This run uses the IHP SG13G2 PDK with a modified .lib file. The gates' delay, capacitance and power values were changed, so the results differ from those of the original IHP SG13G2. The other PDK files (.lef, .gds, wire RC) are unchanged.

File: src/rtl/fx_quant_sat_pipe.sv
// fx_quant_sat_pipe: two-stage signed fixed-point narrowing (round, then saturate or wrap) with valid/ready and overflow counter
// ports: clk/rst (sync, active high); i_valid/i_ready/i_data input handshake;
//        o_valid/o_ready/o_data/o_ovf output handshake with overflow flag;
//        cnt_clr clears ovf_cnt, the saturating count of delivered overflowed samples
module fx_quant_sat_pipe #(
  parameter int IN_W     = 16,
  parameter int IN_FRAC  = 10,
  parameter int OUT_W    = 12,
  parameter int OUT_FRAC = 8,
  parameter int RND_MODE = 1,
  parameter int SAT_MODE = 1,
  parameter int CNT_W    = 16
) (
  input  logic             clk,
  input  logic             rst,
  input  logic             i_valid,
  output logic             i_ready,
  input  logic [IN_W-1:0]  i_data,
  output logic             o_valid,
  input  logic             o_ready,
  output logic [OUT_W-1:0] o_data,
  output logic             o_ovf,
  input  logic             cnt_clr,
  output logic [CNT_W-1:0] ovf_cnt
);
  localparam int SH = IN_FRAC - OUT_FRAC;
  localparam int LS = SH < 0 ? -SH : 0;
  localparam int QW = IN_W + 1 + LS;
  logic signed [QW-1:0] ext, q, s1_q, hi, lo;
  logic                 s1_v, s1_adv, s2_adv, ovf;
  logic [OUT_W-1:0]     res;
  // one extra headroom bit so the rounding add cannot overflow
  assign ext = {{(QW-IN_W){i_data[IN_W-1]}}, i_data};
  generate
    if (SH > 0) begin : g_rs
      logic signed [QW-1:0] sum;
      assign sum = ext + QW'(RND_MODE != 0 ? 2 ** (SH - 1) : 0);
      assign q   = sum >>> SH;
    end else begin : g_ls
      assign q = ext <<< LS;
    end
  endgenerate
  assign hi  = {{(QW-OUT_W+1){1'b0}}, {(OUT_W-1){1'b1}}};
  assign lo  = ~hi;
  assign ovf = s1_q > hi || s1_q < lo;
  assign res = (SAT_MODE != 0 && ovf) ? (s1_q[QW-1] ? {1'b1, {(OUT_W-1){1'b0}}} : {1'b0, {(OUT_W-1){1'b1}}})
                                      : s1_q[OUT_W-1:0];
  assign s2_adv  = !o_valid || o_ready;
  assign s1_adv  = !s1_v || s2_adv;
  assign i_ready = s1_adv;
  always_ff @(posedge clk) begin
    if (rst) begin
      s1_v    <= 1'b0;
      s1_q    <= '0;
      o_valid <= 1'b0;
      o_data  <= '0;
      o_ovf   <= 1'b0;
    end else begin
      if (s1_adv) begin
        s1_v <= i_valid;
        s1_q <= q;
      end
      if (s2_adv) begin
        o_valid <= s1_v;
        if (s1_v) begin
          o_data <= res;
          o_ovf  <= ovf;
        end
      end
    end
  end
  always_ff @(posedge clk) begin
    if (rst || cnt_clr) ovf_cnt <= '0;
    else if (o_valid && o_ready && o_ovf && !(&ovf_cnt)) ovf_cnt <= ovf_cnt + CNT_W'(1);
  end
endmodule

File: config.mk
export PLATFORM = ihp-sg13g2
export DESIGN_NAME = fx_quant_sat_pipe
export DESIGN_NICKNAME = d
export VERILOG_FILES = /design/src/rtl/fx_quant_sat_pipe.sv
export SDC_FILE = /design/constraint.sdc
export NUM_CORES = 1
export LEC_CHECK = 0
export BUFFER_PORTS_ARGS = -buffer_cell sg13g2_buf_2
export CAP_MARGIN = 20
export CORE_UTILIZATION = 35
export CTS_BUF_LIST = sg13g2_buf_8
export CTS_CLUSTER_DIAMETER = 120
export DETAILED_ROUTE_END_ITERATION = 8
export LIB_FILES = /design/modified/sg13g2_stdcell_typ_1p20V_25C.lib
export PLACE_DENSITY = 0.64
export RECOVER_POWER = 25
export SLEW_MARGIN = 20
export SYNTH_ARGS = -nofsm -noshare
export SYNTH_HDL_FRONTEND = slang
export SYNTH_SLANG_ARGS = --single-unit
File: constraint.sdc
create_clock -name clk -period 1.03 [get_ports clk]
set_input_delay 0.206 -clock clk [delete_from_list [all_inputs] [get_ports clk]]
set_output_delay 0.206 -clock clk [all_outputs]
set_load 0.01 [all_outputs]
File: ihp-sg13g2_excerpts/config.mk
# Some lines of ihp-sg13g2/config.mk
# The design's config.mk overrides what is set with ?=.
export DONT_USE_CELLS += \
sg13g2_lgcp_1 \
sg13g2_sighold \
sg13g2_slgcp_1 \
sg13g2_dfrbp_2
export IO_PLACER_V ?= Metal2
export IO_PLACER_H ?= Metal3
export MIN_ROUTING_LAYER    ?= Metal2
export MAX_ROUTING_LAYER    ?= Metal5
File: ihp-sg13g2_excerpts/tech.lef
# Some lines of ihp-sg13g2/lef/sg13g2_tech.lef
LAYER Metal1
  TYPE ROUTING ;
  DIRECTION HORIZONTAL ;
  PITCH 0.42 ;
  WIDTH 0.16 ;
END Metal1
LAYER Metal2
  TYPE ROUTING ;
  DIRECTION VERTICAL ;
  PITCH 0.48 ;
  WIDTH 0.20 ;
END Metal2
LAYER Metal3
  TYPE ROUTING ;
  DIRECTION HORIZONTAL ;
  PITCH 0.42 ;
  WIDTH 0.20 ;
END Metal3
LAYER Metal4
  TYPE ROUTING ;
  DIRECTION VERTICAL ;
  PITCH 0.48 ;
  WIDTH 0.20 ;
END Metal4
LAYER Metal5
  TYPE ROUTING ;
  DIRECTION HORIZONTAL ;
  PITCH 0.42 ;
  WIDTH 0.20 ;
END Metal5
# Some lines of ihp-sg13g2/lef/sg13g2_stdcell.lef
SITE CoreSite
  CLASS CORE ;
  SIZE 0.48 BY 3.78 ;
END CoreSite
File: ihp-sg13g2_excerpts/setRC.tcl
# Some lines of ihp-sg13g2/setRC.tcl
# kohm/um and pF/um, for estimates until the routed wires are extracted.
set_layer_rc -layer Metal2 -resistance 2.53519E-03 -capacitance 1.69121E-04
set_layer_rc -layer Metal3 -resistance 1.54329E-03 -capacitance 1.82832E-04
set_layer_rc -layer Metal4 -resistance 6.31424E-04 -capacitance 1.66454E-04
set_layer_rc -layer Metal5 -resistance 6.84051E-04 -capacitance 8.57431E-05
set_wire_rc -signal -resistance 2.07259E-03 -capacitance 1.73072E-04
set_wire_rc -clock -resistance 2.48603E-03 -capacitance 1.44812E-04
File: ihp-sg13g2_excerpts/modified/cells.lib
/* Modified .lib (not the original IHP SG13G2 values) */
/* An excerpt, not the whole library; the values are the modified ones that the flow read. Cells:
   for some kinds of gate, the type with the most total area after synthesis of the first run. It
   also covers part of the worst setup path after layout of the first run. Some of that path's arcs
   have their delay table, with only the index points near the path's slews and loads. Further
   tables are examples, with their first few index points only. Everything else is left out. */
/* /design/modified/sg13g2_stdcell_typ_1p20V_25C.lib (modified) */
library (sg13g2_stdcell_typ_1p20V_25C) {
  delay_model : table_lookup;
  capacitive_load_unit (1,pf);
  leakage_power_unit : "1pW";
  time_unit : "1ns";
  voltage_unit : "1V";
  nom_voltage : 1.2;
  power_lut_template (POWER_7x7ds1) {
    variable_1 : input_transition_time;
    variable_2 : total_output_net_capacitance;
  }
  lu_table_template (TIMING_DELAY_7x7ds1) {
    variable_1 : input_net_transition;
    variable_2 : total_output_net_capacitance;
  }
  power_lut_template (passive_POWER_7x1ds1) {
    variable_1 : input_transition_time;
  }
  cell (sg13g2_a21oi_1) {
    area : 9.072;
    cell_leakage_power : 155.689;
    pin (Y) {
      direction : "output";
      function : "!((A1*A2)+B1)";
      timing () {
        related_pin : "A1";
        timing_sense : negative_unate;
        timing_type : combinational;
        cell_rise (TIMING_DELAY_7x7ds1) {
          index_1 ("0.0186, 0.0966, 0.174");
          index_2 ("0.001, 0.0234");
          values ( \
            "0.0525394, 0.200147", \
            "0.0813655, 0.236501", \
            "0.097145, 0.267066" \
          );
        }
      }
      internal_power () {
        related_pin : "B1";
        rise_power (POWER_7x7ds1) {
          index_1 ("0.0186, 0.0966, 0.174");
          index_2 ("0.001, 0.0234, 0.039");
          values ( \
            "0.00185202, 0.00222153, 0.00218744", \
            "0.00180293, 0.00201601, 0.00205567", \
            "0.0019301, 0.00195279, 0.00200193" \
          );
        }
      }
    }
    pin (A1) {
      direction : "input";
      capacitance : 0.0039181;
      rise_capacitance : 0.0038817;
      fall_capacitance : 0.0039545;
    }
    pin (A2) {
      direction : "input";
      capacitance : 0.00396434;
      rise_capacitance : 0.00402457;
      fall_capacitance : 0.00390411;
    }
    pin (B1) {
      direction : "input";
      capacitance : 0.00374178;
      rise_capacitance : 0.00383344;
      fall_capacitance : 0.00365013;
    }
  }
  cell (sg13g2_and2_1) {
    area : 9.072;
    cell_leakage_power : 141.738;
    pin (X) {
      direction : "output";
      function : "(A*B)";
    }
    pin (A) {
      direction : "input";
      capacitance : 0.00231373;
      rise_capacitance : 0.00231538;
      fall_capacitance : 0.00231207;
    }
    pin (B) {
      direction : "input";
      capacitance : 0.00230787;
      rise_capacitance : 0.00235644;
      fall_capacitance : 0.00225929;
    }
  }
  cell (sg13g2_and4_1) {
    area : 14.5152;
    pin (X) {
      direction : "output";
      function : "(A*B*C*D)";
      timing () {
        related_pin : "A";
        timing_sense : positive_unate;
        timing_type : combinational;
        cell_rise (TIMING_DELAY_7x7ds1) {
          index_1 ("0.0186, 0.0966");
          index_2 ("0.001, 0.0234");
          values ( \
            "0.157021, 0.271377", \
            "0.198527, 0.31383" \
          );
        }
      }
      timing () {
        related_pin : "B";
        timing_sense : positive_unate;
        timing_type : combinational;
        cell_rise (TIMING_DELAY_7x7ds1) {
          index_1 ("0.0186, 0.0966");
          index_2 ("0.001, 0.0234");
          values ( \
            "0.176065, 0.2909", \
            "0.216723, 0.331952" \
          );
        }
      }
      timing () {
        related_pin : "D";
        timing_sense : positive_unate;
        timing_type : combinational;
        cell_rise (TIMING_DELAY_7x7ds1) {
          index_1 ("0.0186, 0.0966");
          index_2 ("0.001, 0.0234, 0.039");
          values ( \
            "0.192743, 0.307071, 0.369898", \
            "0.231314, 0.34617, 0.408822" \
          );
        }
      }
    }
    pin (A) {
      direction : "input";
      capacitance : 0.00215649;
      rise_capacitance : 0.00214432;
      fall_capacitance : 0.00216866;
    }
    pin (B) {
      direction : "input";
      capacitance : 0.00227117;
      rise_capacitance : 0.00230254;
      fall_capacitance : 0.00223979;
    }
    pin (C) {
      direction : "input";
      capacitance : 0.00226698;
      rise_capacitance : 0.00230682;
      fall_capacitance : 0.00222714;
    }
    pin (D) {
      direction : "input";
      capacitance : 0.00227423;
      rise_capacitance : 0.00232266;
      fall_capacitance : 0.00222579;
    }
  }
  cell (sg13g2_buf_1) {
    area : 7.2576;
    cell_leakage_power : 151.134;
    pin (X) {
      direction : "output";
      function : "A";
    }
    pin (A) {
      direction : "input";
      capacitance : 0.00298767;
      rise_capacitance : 0.0030264;
      fall_capacitance : 0.00294895;
    }
  }
  cell (sg13g2_buf_2) {
    area : 9.072;
    pin (X) {
      direction : "output";
      function : "A";
      timing () {
        related_pin : "A";
        timing_sense : positive_unate;
        timing_type : combinational;
        cell_rise (TIMING_DELAY_7x7ds1) {
          index_1 ("0.0186, 0.0966");
          index_2 ("0.001, 0.0468");
          values ( \
            "0.0420512, 0.0946515", \
            "0.0701313, 0.123542" \
          );
        }
      }
    }
    pin (A) {
      direction : "input";
      capacitance : 0.00345742;
      rise_capacitance : 0.00351516;
      fall_capacitance : 0.00339969;
    }
  }
  cell (sg13g2_dfrbpq_1) {
    area : 48.9888;
    cell_leakage_power : 796.405;
    pin (Q) {
      direction : "output";
      function : "IQ";
      timing () {
        related_pin : "CLK";
        timing_sense : non_unate;
        timing_type : rising_edge;
        cell_rise (TIMING_DELAY_7x7ds1) {
          index_1 ("0.0186, 0.0966");
          index_2 ("0.001, 0.0234");
          values ( \
            "0.123486, 0.175029", \
            "0.153168, 0.205165" \
          );
        }
      }
    }
    pin (CLK) {
      direction : "input";
      capacitance : 0.00282507;
      rise_capacitance : 0.00302874;
      fall_capacitance : 0.00258746;
      internal_power () {
        rise_power (passive_POWER_7x1ds1) {
          index_1 ("0.0186, 0.0966, 0.174");
          values ( \
            "0.0100526, 0.00970106, 0.00972508" \
          );
        }
      }
    }
    pin (D) {
      direction : "input";
      capacitance : 0.00144801;
      rise_capacitance : 0.00143772;
      fall_capacitance : 0.00145831;
    }
    pin (RESET_B) {
      direction : "input";
      capacitance : 0.00518839;
      rise_capacitance : 0.00519852;
      fall_capacitance : 0.00517995;
    }
    ff (IQ,IQN) {
      clear : "RESET_B'";
      clocked_on : "CLK";
      next_state : "D";
    }
  }
  cell (sg13g2_inv_1) {
    area : 5.4432;
    cell_leakage_power : 76.8639;
    pin (Y) {
      direction : "output";
      function : "!(A)";
      timing () {
        related_pin : "A";
        timing_sense : negative_unate;
        timing_type : combinational;
        cell_rise (TIMING_DELAY_7x7ds1) {
          index_1 ("0.0186, 0.0966, 0.174");
          index_2 ("0.001, 0.0234");
          values ( \
            "0.0242663, 0.100178", \
            "0.0470034, 0.150307", \
            "0.058362, 0.190015" \
          );
        }
      }
    }
    pin (A) {
      direction : "input";
      capacitance : 0.00378503;
      rise_capacitance : 0.00385334;
      fall_capacitance : 0.00371674;
    }
  }
  cell (sg13g2_mux2_1) {
    area : 18.144;
    cell_leakage_power : 270.973;
    pin (X) {
      direction : "output";
      function : "(!S*A0)+(S*A1)";
      timing () {
        related_pin : "A0";
        timing_sense : positive_unate;
        timing_type : combinational;
        cell_rise (TIMING_DELAY_7x7ds1) {
          index_1 ("0.0186, 0.0966, 0.174");
          index_2 ("0.001, 0.0234");
          values ( \
            "0.0800954, 0.151691", \
            "0.1161, 0.188033", \
            "0.1406, 0.213439" \
          );
        }
      }
    }
    pin (A0) {
      direction : "input";
      capacitance : 0.00264152;
      rise_capacitance : 0.00268186;
      fall_capacitance : 0.00260118;
    }
    pin (A1) {
      direction : "input";
      capacitance : 0.00274038;
      rise_capacitance : 0.00278056;
      fall_capacitance : 0.0027002;
    }
    pin (S) {
      direction : "input";
      capacitance : 0.00479779;
      rise_capacitance : 0.00484176;
      fall_capacitance : 0.00475383;
    }
  }
  cell (sg13g2_nand2_1) {
    area : 7.2576;
    cell_leakage_power : 70.6837;
    pin (Y) {
      direction : "output";
      function : "!(A*B)";
      timing () {
        related_pin : "A";
        timing_sense : negative_unate;
        timing_type : combinational;
        cell_rise (TIMING_DELAY_7x7ds1) {
          index_1 ("0.0186, 0.0966");
          index_2 ("0.001, 0.0234");
          values ( \
            "0.025217, 0.0964149", \
            "0.0485132, 0.143759" \
          );
        }
      }
    }
    pin (A) {
      direction : "input";
      capacitance : 0.00305909;
      rise_capacitance : 0.0031033;
      fall_capacitance : 0.00301487;
    }
    pin (B) {
      direction : "input";
      capacitance : 0.00315681;
      rise_capacitance : 0.00328179;
      fall_capacitance : 0.00303181;
    }
  }
  cell (sg13g2_nor2_1) {
    area : 7.2576;
    cell_leakage_power : 132.678;
    pin (Y) {
      direction : "output";
      function : "!(A+B)";
    }
    pin (A) {
      direction : "input";
      capacitance : 0.00340556;
      rise_capacitance : 0.00337364;
      fall_capacitance : 0.00343748;
    }
    pin (B) {
      direction : "input";
      capacitance : 0.00326935;
      rise_capacitance : 0.0033519;
      fall_capacitance : 0.00318678;
    }
  }
  cell (sg13g2_nor3_1) {
    area : 9.072;
    pin (Y) {
      direction : "output";
      function : "!(A+B+C)";
      timing () {
        related_pin : "B";
        timing_sense : negative_unate;
        timing_type : combinational;
        cell_fall (TIMING_DELAY_7x7ds1) {
          index_1 ("0.0186, 0.0966");
          index_2 ("0.001, 0.0234");
          values ( \
            "0.0358419, 0.100622", \
            "0.0727447, 0.161674" \
          );
        }
      }
    }
    pin (A) {
      direction : "input";
      capacitance : 0.0033723;
      rise_capacitance : 0.00332655;
      fall_capacitance : 0.00341804;
    }
    pin (B) {
      direction : "input";
      capacitance : 0.00338493;
      rise_capacitance : 0.00337417;
      fall_capacitance : 0.00339571;
    }
    pin (C) {
      direction : "input";
      capacitance : 0.00324661;
      rise_capacitance : 0.00333332;
      fall_capacitance : 0.0031599;
    }
  }
  cell (sg13g2_o21ai_1) {
    area : 9.072;
    cell_leakage_power : 138.038;
    pin (Y) {
      direction : "output";
      function : "!((A1+A2)*B1)";
      timing () {
        related_pin : "A1";
        timing_sense : negative_unate;
        timing_type : combinational;
        cell_rise (TIMING_DELAY_7x7ds1) {
          index_1 ("0.0186, 0.0966");
          index_2 ("0.001, 0.0234, 0.039");
          values ( \
            "0.0594889, 0.199028, 0.294576", \
            "0.08486, 0.227868, 0.323668" \
          );
        }
      }
      internal_power () {
        related_pin : "B1";
        rise_power (POWER_7x7ds1) {
          index_1 ("0.0186, 0.0966, 0.174");
          index_2 ("0.001, 0.0234");
          values ( \
            "0.00162257, 0.00211461", \
            "0.00147563, 0.00188848", \
            "0.00161769, 0.00174989" \
          );
        }
      }
    }
    pin (A1) {
      direction : "input";
      capacitance : 0.00337155;
      rise_capacitance : 0.00346418;
      fall_capacitance : 0.00327892;
    }
    pin (A2) {
      direction : "input";
      capacitance : 0.0033406;
      rise_capacitance : 0.00352754;
      fall_capacitance : 0.00315366;
    }
    pin (B1) {
      direction : "input";
      capacitance : 0.00320963;
      rise_capacitance : 0.00329962;
      fall_capacitance : 0.00311964;
    }
  }
  cell (sg13g2_or4_1) {
    area : 14.5152;
    cell_leakage_power : 107.975;
    pin (X) {
      direction : "output";
      function : "(A+B+C+D)";
      timing () {
        related_pin : "A";
        timing_sense : positive_unate;
        timing_type : combinational;
        cell_rise (TIMING_DELAY_7x7ds1) {
          index_1 ("0.0186, 0.0966");
          index_2 ("0.001, 0.0234");
          values ( \
            "0.0574175, 0.116612", \
            "0.0940355, 0.1531" \
          );
        }
      }
    }
    pin (A) {
      direction : "input";
      capacitance : 0.00235494;
      rise_capacitance : 0.00236693;
      fall_capacitance : 0.00234296;
    }
    pin (B) {
      direction : "input";
      capacitance : 0.00227241;
      rise_capacitance : 0.00230435;
      fall_capacitance : 0.00224047;
    }
    pin (C) {
      direction : "input";
      capacitance : 0.00224259;
      rise_capacitance : 0.00228899;
      fall_capacitance : 0.00219621;
    }
    pin (D) {
      direction : "input";
      capacitance : 0.00216788;
      rise_capacitance : 0.00226278;
      fall_capacitance : 0.00207299;
    }
  }
  cell (sg13g2_tiehi) {
    area : 7.2576;
    cell_leakage_power : 45.8722;
    pin (L_HI) {
      direction : "output";
      function : "1";
    }
  }
  cell (sg13g2_xnor2_1) {
    area : 14.5152;
    cell_leakage_power : 167.5;
    pin (Y) {
      direction : "output";
      function : "!(A^B)";
      timing () {
        related_pin : "A";
        timing_sense : non_unate;
        timing_type : combinational;
        cell_rise (TIMING_DELAY_7x7ds1) {
          index_1 ("0.0186, 0.0966, 0.174");
          index_2 ("0.001, 0.0234");
          values ( \
            "0.0658193, 0.225562", \
            "0.0991447, 0.264485", \
            "0.119847, 0.298104" \
          );
        }
      }
    }
    pin (A) {
      direction : "input";
      capacitance : 0.00635262;
      rise_capacitance : 0.00639013;
      fall_capacitance : 0.00631512;
    }
    pin (B) {
      direction : "input";
      capacitance : 0.00574979;
      rise_capacitance : 0.00577386;
      fall_capacitance : 0.00572572;
    }
  }
}
Results with the modified .lib:
# [Yosys cells after proc, flatten, opt, wreduce, memory -nomap -nowiden]
# Index checks and enable logic that the tools add are counted.
[totals] out_inout_bits=31 word_cells=24 ram_bits=0 in_bits=21 register_bits=46 latch_bits=0 memories=0 romBits=0
[classes] n_reduce_logical=12 muxes=2 addsub=2 bitwise=0 eq_ne=0 order_cmp=2 multipliers=0 shift=0 n_div=0
[ops] cell="$mux W12" n=2
[ops] cell="$add A16 B3 Y17 const B" n=1
[ops] cell="$add A16 B1 Y16 const B" n=1
[ops] cell="$reduce_and A16 Y1" n=1
[ops] cell="$gt A15 B12 Y1 const B" n=1
[ops] cell="$lt A15 B12 Y1 const B" n=1
[ops] cell="$logic_or A1 B1 Y1" n=4
[ops] cell="$logic_and A1 B1 Y1" n=3
[ops] cell="$logic_not A1 Y1" n=3
[ops] cell="$reduce_and A2 Y1" n=1

# [Depth between registers and ports, before layout]
# Gate-level depths: netlist of the first run.
[logic_depth] ltp_word=3 depth_mapped=6 mapped_depth_nobuf=4

# [Worst setup path after synthesis of the first run]
# Ideal clock, no wire load.
[synth_path] path_type="register -> register" start="register ovf_cnt[5]" end="register ovf_cnt[12]" required_ps=918 arrival_time_ps=1049 setup_ps=112 synth_period_minus_slack_ps=1161 setup_slack_ps=-131 path_stages_with_launch=6 cell_sequence="dfrbpq_1 -> and4_1 -> and4_1 -> buf_4 -> nand4_1 -> a221oi_1"
[synth_between] elab_chain_cells=3 elab_cells_between_ends=4 classes_between="add/sub (1); reduce/logical (3)"
[synth_rtl] item="start: declaration" line="24" text="output logic [CNT_W-1:0] ovf_cnt"
[synth_rtl] item="start signal: assignment" line="74" text="else if (o_valid && o_ready && o_ovf && !(&ovf_cnt)) ovf_cnt <= ovf_cnt + CNT_W'(1);"
[synth_rtl] item="branches (longest 3 deep; another with $add A16 B1 Y16)"
# Several ways; the timed one is not identified.
# A chain may end at the register's enable or synchronous reset.

# [Worst setup path after layout of the first run]
[layout_path] start="register ovf_cnt[5]" end="register ovf_cnt[13]"
# Same word-level chain as after synthesis.

# [The excerpt's cells in the synthesized netlist of the first run]
[synth_cells_by_type] cell_type="dfrbpq_1" n=46 total_area_um2=2253.5
[synth_cells_by_type] cell_type="a21oi_1" n=35 total_area_um2=317.5
[synth_cells_by_type] cell_type="o21ai_1" n=31 total_area_um2=281.2
[synth_cells_by_type] cell_type="xnor2_1" n=12 total_area_um2=174.2
[synth_cells_by_type] cell_type="nand2_1" n=19 total_area_um2=137.9
[synth_cells_by_type] cell_type="buf_1" n=16 total_area_um2=116.1
[synth_cells_by_type] cell_type="nor2_1" n=16 total_area_um2=116.1
[synth_cells_by_type] cell_type="and2_1" n=11 total_area_um2=99.8
[synth_cells_by_type] cell_type="mux2_1" n=5 total_area_um2=90.7
[synth_cells_by_type] cell_type="and4_1" n=6 total_area_um2=87.1
[synth_cells_by_type] cell_type="inv_1" n=16 total_area_um2=87.1
[synth_cells_by_type] cell_type="nor3_1" n=8 total_area_um2=72.6
[synth_cells_by_type] cell_type="or4_1" n=1 total_area_um2=14.5
[synth_cells_by_type] cell_type="buf_2" n=1 total_area_um2=9.1
[synth_cells_by_type] cell_type="tiehi" n=1 total_area_um2=7.3
[synth_cells_by_type] cell_type="types not in the excerpt (13)" n=45 total_area_um2=557.0
[synth_cells_by_type] cell_type="all cells" n=269 total_area_um2=4421.7

# [Slew, load and delay along the final worst setup path of the first run]
# With extracted wires. A load is pins plus wire; the timer also models wire resistance, so a delay can differ from the table's value at that load.
[layout_launch] path_type="register -> register" launch_clock_arrival_ns=0.1335
[layout_path_arcs] cell_type="dfrbpq_1" arc="CLK -> Q" edge_in_out="rise -> rise" wire_delay_in_ns=0.0000 input_slew_ns=0.0219 fanout=2 output_load_pF=0.0089 arc_delay_ns=0.1428
[layout_path_arcs] cell_type="and4_1" arc="D -> X" edge_in_out="rise -> rise" wire_delay_in_ns=0.0001 input_slew_ns=0.0362 fanout=2 output_load_pF=0.0106 arc_delay_ns=0.2507
[layout_path_arcs] cell_type="and4_1" arc="A -> X" edge_in_out="rise -> rise" wire_delay_in_ns=0.0001 input_slew_ns=0.0911 fanout=1 output_load_pF=0.0046 arc_delay_ns=0.2144
[layout_path_arcs] cell_type="buf_2" arc="A -> X" edge_in_out="rise -> rise" wire_delay_in_ns=0.0000 input_slew_ns=0.0617 fanout=6 output_load_pF=0.0299 arc_delay_ns=0.0907
[layout_path_arcs] cell_type="buf_1" arc="A -> X" edge_in_out="rise -> rise" wire_delay_in_ns=0.0006 input_slew_ns=0.0532 fanout=2 output_load_pF=0.0069 arc_delay_ns=0.0613
[layout_path_arcs] cell_type="and4_1" arc="B -> X" edge_in_out="rise -> rise" wire_delay_in_ns=0.0001 input_slew_ns=0.0284 fanout=1 output_load_pF=0.0053 arc_delay_ns=0.2034
[layout_path_arcs] cell_type="nor3_1" arc="B -> Y" edge_in_out="rise -> fall" wire_delay_in_ns=0.0001 input_slew_ns=0.0650 fanout=1 output_load_pF=0.0057 arc_delay_ns=0.0745
[layout_capture] arrival_time_ns=1.1724 required_ns=1.0607 setup_slack_ns=-0.1117

Results with the modified .lib:
==> qor.csv, run 1 <==
metric,value,unit
clock_skew,0.002332,ns
setup_viol,11,
ys_top_cells_by_area,"dfrbpq_1, a21oi_1, o21ai_1, xnor2_1, nand2_1",
power.density,587.9,nW/um^2
setup_ws,-0.1117,ns
r2r_slack,-0.11,ns
slowest_stage,and4_1,
fillers,766,
slew_viol_final,0,
die_h,147.4,um
ff2ff_path_depth,6,
min_path_cells,3,
ys_seq_area_share,50.96,%
wl_metal3,3761,um
rows,29,
drt-pass1-iter-count,4,
relSlewSlack,91.75,%
place.gp.congestion,0.5364,
grt_pass1_vias,2414,
cts_sinks,46,
synth_warnings,1,
clk_pin_slew_worst_paths,0.02,ns
clkLatencyLatePin,0.14,ns
portBuffers,50,
hold_violations,0,
violations,setup timing,
r2r-start,ovf_cnt[5],
yosysTopAreaCell,dfrbpq_1,
die_w,147.4,um
wirelength_metal2,4948,um
finalCritPeriodShare,110.8,%
timing_worst_setup_path_type,register to register,
cts_tree,done,
maxCapViolCount,0,
worst-path-max-fanout,6,
cts_root_buf,buf_8,
crit_required,1.06,ns
synth.avg_cell_area,16.44,sq um
synthToLayoutAreaGrowth,34.30,%
synth-seq-cells,46,
ir_drop,0.006291,V
core-area,12260,sq um
layout_commonest_cell,buf_1,
grt_max_degree,9,
detail_route.vias_per_cell,5.140,
die_area,21730,sq um
overflow,0,
rsz0062_at_grt,yes,
diodes,0,
path_cells,and4_1 -> and4_1 -> buf_2 -> buf_1 -> and4_1 -> nor3_1,
taps,0,
grtUsageTotal,5.703,%
hold_end,s1_v,
synthCells,269,
status,finished with violations,
place_ws,-0.2267,ns
timing.rr.end,ovf_cnt[13],
grt_pass1_wl,14160,um
period_minus_slack,1.142,ns
cp_top_family,simple AND/OR/NAND/NOR gates,
max_stage_delay,0.25,ns
cts_buffers,9,
min-delay-start,i_valid,
ant_nets,0,
synth.top_cell.area_share,50.96,%
synth_area,4422,sq um
path_common_cell,and4_1,
ys_types,28,
hold_path.class,primary input to register,
initialDrtViolationCount,132,
drc,0,
dp_hpwl,7011,um
drive_gt1_share,19.72,%
cts_buffer_depth,2,
final_cell_mix,"buf_1, buf_2, tiehi",
ios,52,
fanout_violations,0,
crit_arrival,1.17,ns
num-nets-final,453,
worst_pin_slew,0.2069,ns
path_buf_inv,2,
crit_path_end_kind,register,
htree_levels,3,
vias,2241,
critPathLaunchType,register,
start_util,36.07,%
max_freq,0.8759,GHz
grt_antenna_before_repair,0,
wirelength,8833,um
wl_per_cell,20.26,um
p_leak,370.4,nW
final.setup.tns,-0.6715,ns
hold_buffers,0,
dr_wl_metal4,123,um
==> tightest hold or removal path, stage by stage <==
cell	delay [ns]
buf_2	0.04
inv_1	0.04
a21oi_1	0.06
==> cell type report <==
class	instances	area (sq um)	area share [%]
multi-input combinational	188	1960	33.00
sequential	46	2266	38.16
clock buffer	9	212.3	3.575
tie	46	333.8	5.622
clock inverter	6	32.66	0.5500
timing repair buffer	125	1047	17.63
inverter	16	87.09	1.467
==> layer usage <==
layer | share of wire (%) | track usage [%] | up-vias
Metal1 | - | - | 1258
Metal5 | 0 | 0 | -
Metal4 | 1.4 | 0.08518 | 0
Metal3 | 43 | 8.765 | 27
Metal2 | 56 | 14.67 | 956
==> cell usage after synthesis (all sizes together) <==
cell,number
a21oi,35
nand3b,4
nor2,16
nand4,9
tiehi,1
inv,16
nand3,11
xor2,2
nand2b,2
a221oi,4
o21ai,31
or2,1
buf,18
and4,6
mux2,5
nor2b,1
nor3,8
xnor2,12
and3,4
and2,12
dfrbpq,46
nand2,19
nor4,5
or4,1
==> cells by family (layout without fill, tap and decap cells) <==
group                  Yosys count  count (layout)  share of synthesized area (%)
other                            1              46                         0.1641
XOR/XNOR                        14              14                          4.596
multiplexers                     5               5                          2.052
AO/OA/AOI/OAI                   70              70                          14.85
flip-flops                      46              46                          50.96
buffers and inverters           34             156                          5.129
AND/OR/NAND/NOR                 99              99                          22.24
==> where the power goes <==
part	switching (W)	internal (W)	total [W]
Sequential	0.0000264	0.00228	0.00230
Combinational	0.000155	0.0000726	0.000228
Clock	0.000516	0.000444	0.000960
Total	0.000697	0.00279	0.00349
==> worst max-delay path by stage <==
stage	start	cells after the start	end
2_1_floorplan	o_ready	6	ovf_cnt[14]
3_3_place_gp	o_ready	6	ovf_cnt[12]
3_5_place_dp	o_ready	6	ovf_cnt[12]
4_1_cts	o_ovf	5	ovf_cnt[12]
5_1_grt	ovf_cnt[5]	6	ovf_cnt[13]
6_report	ovf_cnt[5]	6	ovf_cnt[13]
==> through the flow <==
stage               hold slack [ns]  power (W)  util [%]  cells  cell area, sq um
floorplan                    0.2639   0.002442         -    314              4776
global placement             0.2584   0.002542     45.73    413              5607
detailed placement           0.2614   0.002548     45.73    413              5607
CTS                          0.2277   0.003524     48.16    432              5904
global route                 0.2210   0.003635     48.44    436              5939
finish                       0.2365   0.003491     48.44    436              5939
==> flip-flops by register name (all words and copies together) (netlist names) <==
signal,flops
o_ovf,1
s1_q,15
o_valid,1
o_data,12
s1_v,1
ovf_cnt,16
==> what timing repair did <==
item,in CTS,in global routing
endpoints found under the setup margin,13,16
resized for setup,4,15
pin swaps,14,21
setup buffers,4,6
Power figures use the tool's default switching activity.
==> run 2: changes to the inputs <==
==> constraint.sdc (replaced) <==
create_clock -name clk -period 1.03 [get_ports clk]
set_input_delay 0 -clock clk [delete_from_list [all_inputs] [get_ports clk]]
set_output_delay 0 -clock clk [all_outputs]
set_load 0.01 [all_outputs]
Results with the modified .lib:
==> run 2 against run 1 <==
Against the previous run:
- the run still ends with setup timing unresolved
- first-iteration DRC count is 43% higher
- sequential share of layout area is 0.87 points higher
- total power is 0.65% lower
- critical path type unchanged
==> qor.csv, run 2 (synthesized netlist as in run 1, its figures left out) <==
metric,value,unit,change
period_minus_slack,1.089,ns,was 1.142 ns
p_int,0.002788,W,was 0.002794 W
power.density,597.4,nW/um^2,was 587.9 nW/um^2
max_stage_delay,0.22,ns,was 0.25 ns
timing_worst_setup_path_type,register to register,,unchanged
grt_pass1_wl,13540,um,was 14160 um
wirelength,8579,um,was 8833 um
violations,setup timing,,unchanged
cts_sinks,46,,unchanged
fin_area,5806,sq um,was 5939 sq um
rsz0062_at_grt,yes,,unchanged
largest_reg_flops,16,,unchanged
overflow,0,,unchanged
power.share.clock,27.3,%,was 27.5%
switchingPower,0.0006799,W,was 0.0006969 W
largest_register,ovf_cnt,,unchanged
clkLatencyLatePin,0.13,ns,was 0.14 ns
grt_antenna_before_repair,0,,unchanged
hold_buffers,0,,unchanged
clock_skew,0.001977,ns,was 0.002332 ns
core-area,12260,sq um,unchanged
r2r_slack,-0.06,ns,was -0.11 ns
hold_violations,0,,unchanged
taps,0,,unchanged
diodes,0,,unchanged
r2r-start,o_ovf,,was ovf_cnt[5]
hold-worst-slack,0.03605,ns,was 0.2365 ns
maxCapViolCount,0,,unchanged
placed_area,5487,sq um,was 5607 sq um
worst-path-max-fanout,3,,was 6
relSlewSlack,89.41,%,was 91.75%
critPathLaunchType,register,,unchanged
pwr-share-seq,66.4,%,was 66.0%
grt_max_degree,9,,unchanged
htree_levels,3,,unchanged
setup_ws,-0.05876,ns,was -0.1117 ns
cts_root_buf,buf_8,,unchanged
die_area,21730,sq um,unchanged
cts_buffer_depth,2,,unchanged
combPwrFrac,6.3,%,was 6.5%
fanout_violations,0,,unchanged
ff2ff_path_depth,7,,was 6
max_freq,0.9185,GHz,was 0.8759 GHz
grt_pass1_vias,2317,,was 2414
ios,52,,unchanged
worst_pin_slew,0.2655,ns,was 0.2069 ns
num-nets-final,441,,was 453
endpoint,ovf_cnt[11],,was ovf_cnt[13]
status,finished with violations,,unchanged
min-delay-start,i_valid,,unchanged
min_path_cells,3,,unchanged
dp_hpwl,6844,um,was 7011 um
layout_commonest_cell,buf_1,,unchanged
wl_per_cell,20.23,um,was 20.26 um
clk_pin_slew_worst_paths,0.02,ns,about the same
grtUsageTotal,5.453,%,was 5.703%
setup_viol,10,,was 11
path_common_cell,buf_1,,was and4_1
hold_path.class,primary input to register,,unchanged
power,0.003468,W,was 0.003491 W
ir_drop,0.003269,V,was 0.006291 V
die_w,147.4,um,unchanged
cts_buffers,9,,unchanged
p_leak,374.1,nW,was 370.4 nW
crit_required,1.07,ns,was 1.06 ns
synthToLayoutAreaGrowth,31.31,%,was 34.30%
final_cell_mix,"buf_1, buf_2, tiehi",,unchanged
drt-pass1-iter-count,4,,unchanged
drive_gt1_share,17.92,%,was 19.72%
initialDrtViolationCount,189,,was 132
crit_arrival,1.13,ns,was 1.17 ns
crit_path_end_kind,register,,unchanged
portBuffers,50,,unchanged
rows,29,,unchanged
finalCritPeriodShare,105.7,%,was 110.8%
drc,0,,unchanged
ant_nets,0,,unchanged
reg_top3,"ovf_cnt: 16 flops, s1_q: 15 flops, o_data: 12 flops",,unchanged
cts_tree,done,,unchanged
die_h,147.4,um,unchanged
start_util,36.07,%,unchanged
fin_util,47.36,%,was 48.44%
slew_viol_final,0,,unchanged
vias,2233,,was 2241
power.share.switching,19.60,%,was 19.96%
crit_start,o_ovf,,was ovf_cnt[5]
fillers,759,,was 766
path_cells,and3_2 -> buf_1 -> buf_2 -> nand4_1 -> buf_1 -> nor3_2 -> mux2_1,,was and4_1 -> and4_1 -> buf_2 -> buf_1 -> and4_1 -> nor3_1
timing.rr.end,ovf_cnt[11],,was ovf_cnt[13]
slowest_stage,and3_2,,was and4_1
detail_route.vias_per_cell,5.267,,was 5.140
place.gp.congestion,0.5209,,was 0.5364
-- run 2: how the worst min path moves through the flow --
stage               endpoint  slack, ns
floorplan               s1_v       0.11
global placement        s1_v       0.17
detailed placement      s1_v       0.18
CTS                     s1_v       0.03
global route            s1_v       0.05
finish                  s1_v       0.04
-- run 2: routing by layer --
metal | vias up | wire length (um) | track usage [%]
Metal1 | 1239 | - | -
Metal2 | 966 | 4809 | 14.33
Metal3 | 28 | 3597 | 8.213
Metal4 | 0 | 173 | 0
Metal5 | - | 0 | 0
-- run 2: per-stage QoR --
| stage | cells | setup slack, ns | setup TNS [ns] |
|---|---|---|---|
| 2_1_floorplan | 314 | -0.07467 | -0.2925 |
| 6_report | 424 | -0.05876 | -0.3622 |
| 3_3_place_gp | 401 | -0.07259 | -0.4311 |
| 3_5_place_dp | 401 | -0.1145 | -0.7762 |
| 4_1_cts | 421 | -0.06522 | -0.2500 |
| 5_1_grt | 424 | -0.1158 | -1.268 |
-- run 2: cell type report --
type | count | area [sq um] | share of cell area [%]
clock inverter | 6 | 32.66 | 0.5625
inverter | 16 | 87.09 | 1.500
clock buffer | 9 | 212.3 | 3.656
sequential | 46 | 2266 | 39.03
tie | 46 | 333.8 | 5.750
multi-input combinational | 188 | 1963 | 33.81
timing repair buffer | 113 | 910.8 | 15.69
-- run 2: power by group through the flow --
stage               Sequential [W]  Combinational, W  Clock (W)
finish                     0.00230          0.000219   0.000946
global placement           0.00232          0.000213          0
CTS                        0.00231          0.000220   0.000986
detailed placement         0.00232          0.000218          0
floorplan                  0.00232          0.000123          0
global route               0.00231          0.000249    0.00105
-- run 2: what timing repair did --
item | CTS | global route
pin swaps | 19 | 13
setup endpoints to repair | 15 | 16
resized for setup | 7 | 4
gates cloned | 0 | 0
setup buffers | 5 | 4
-- run 2: critical path, delay by kind of cell, from the launching register on --
kind | cells | cell delay [ns]
muxes | 1 | 0.18
DFF | 1 | 0.14
buffers and inverters | 3 | 0.21
and+or+nand+nor | 3 | 0.46
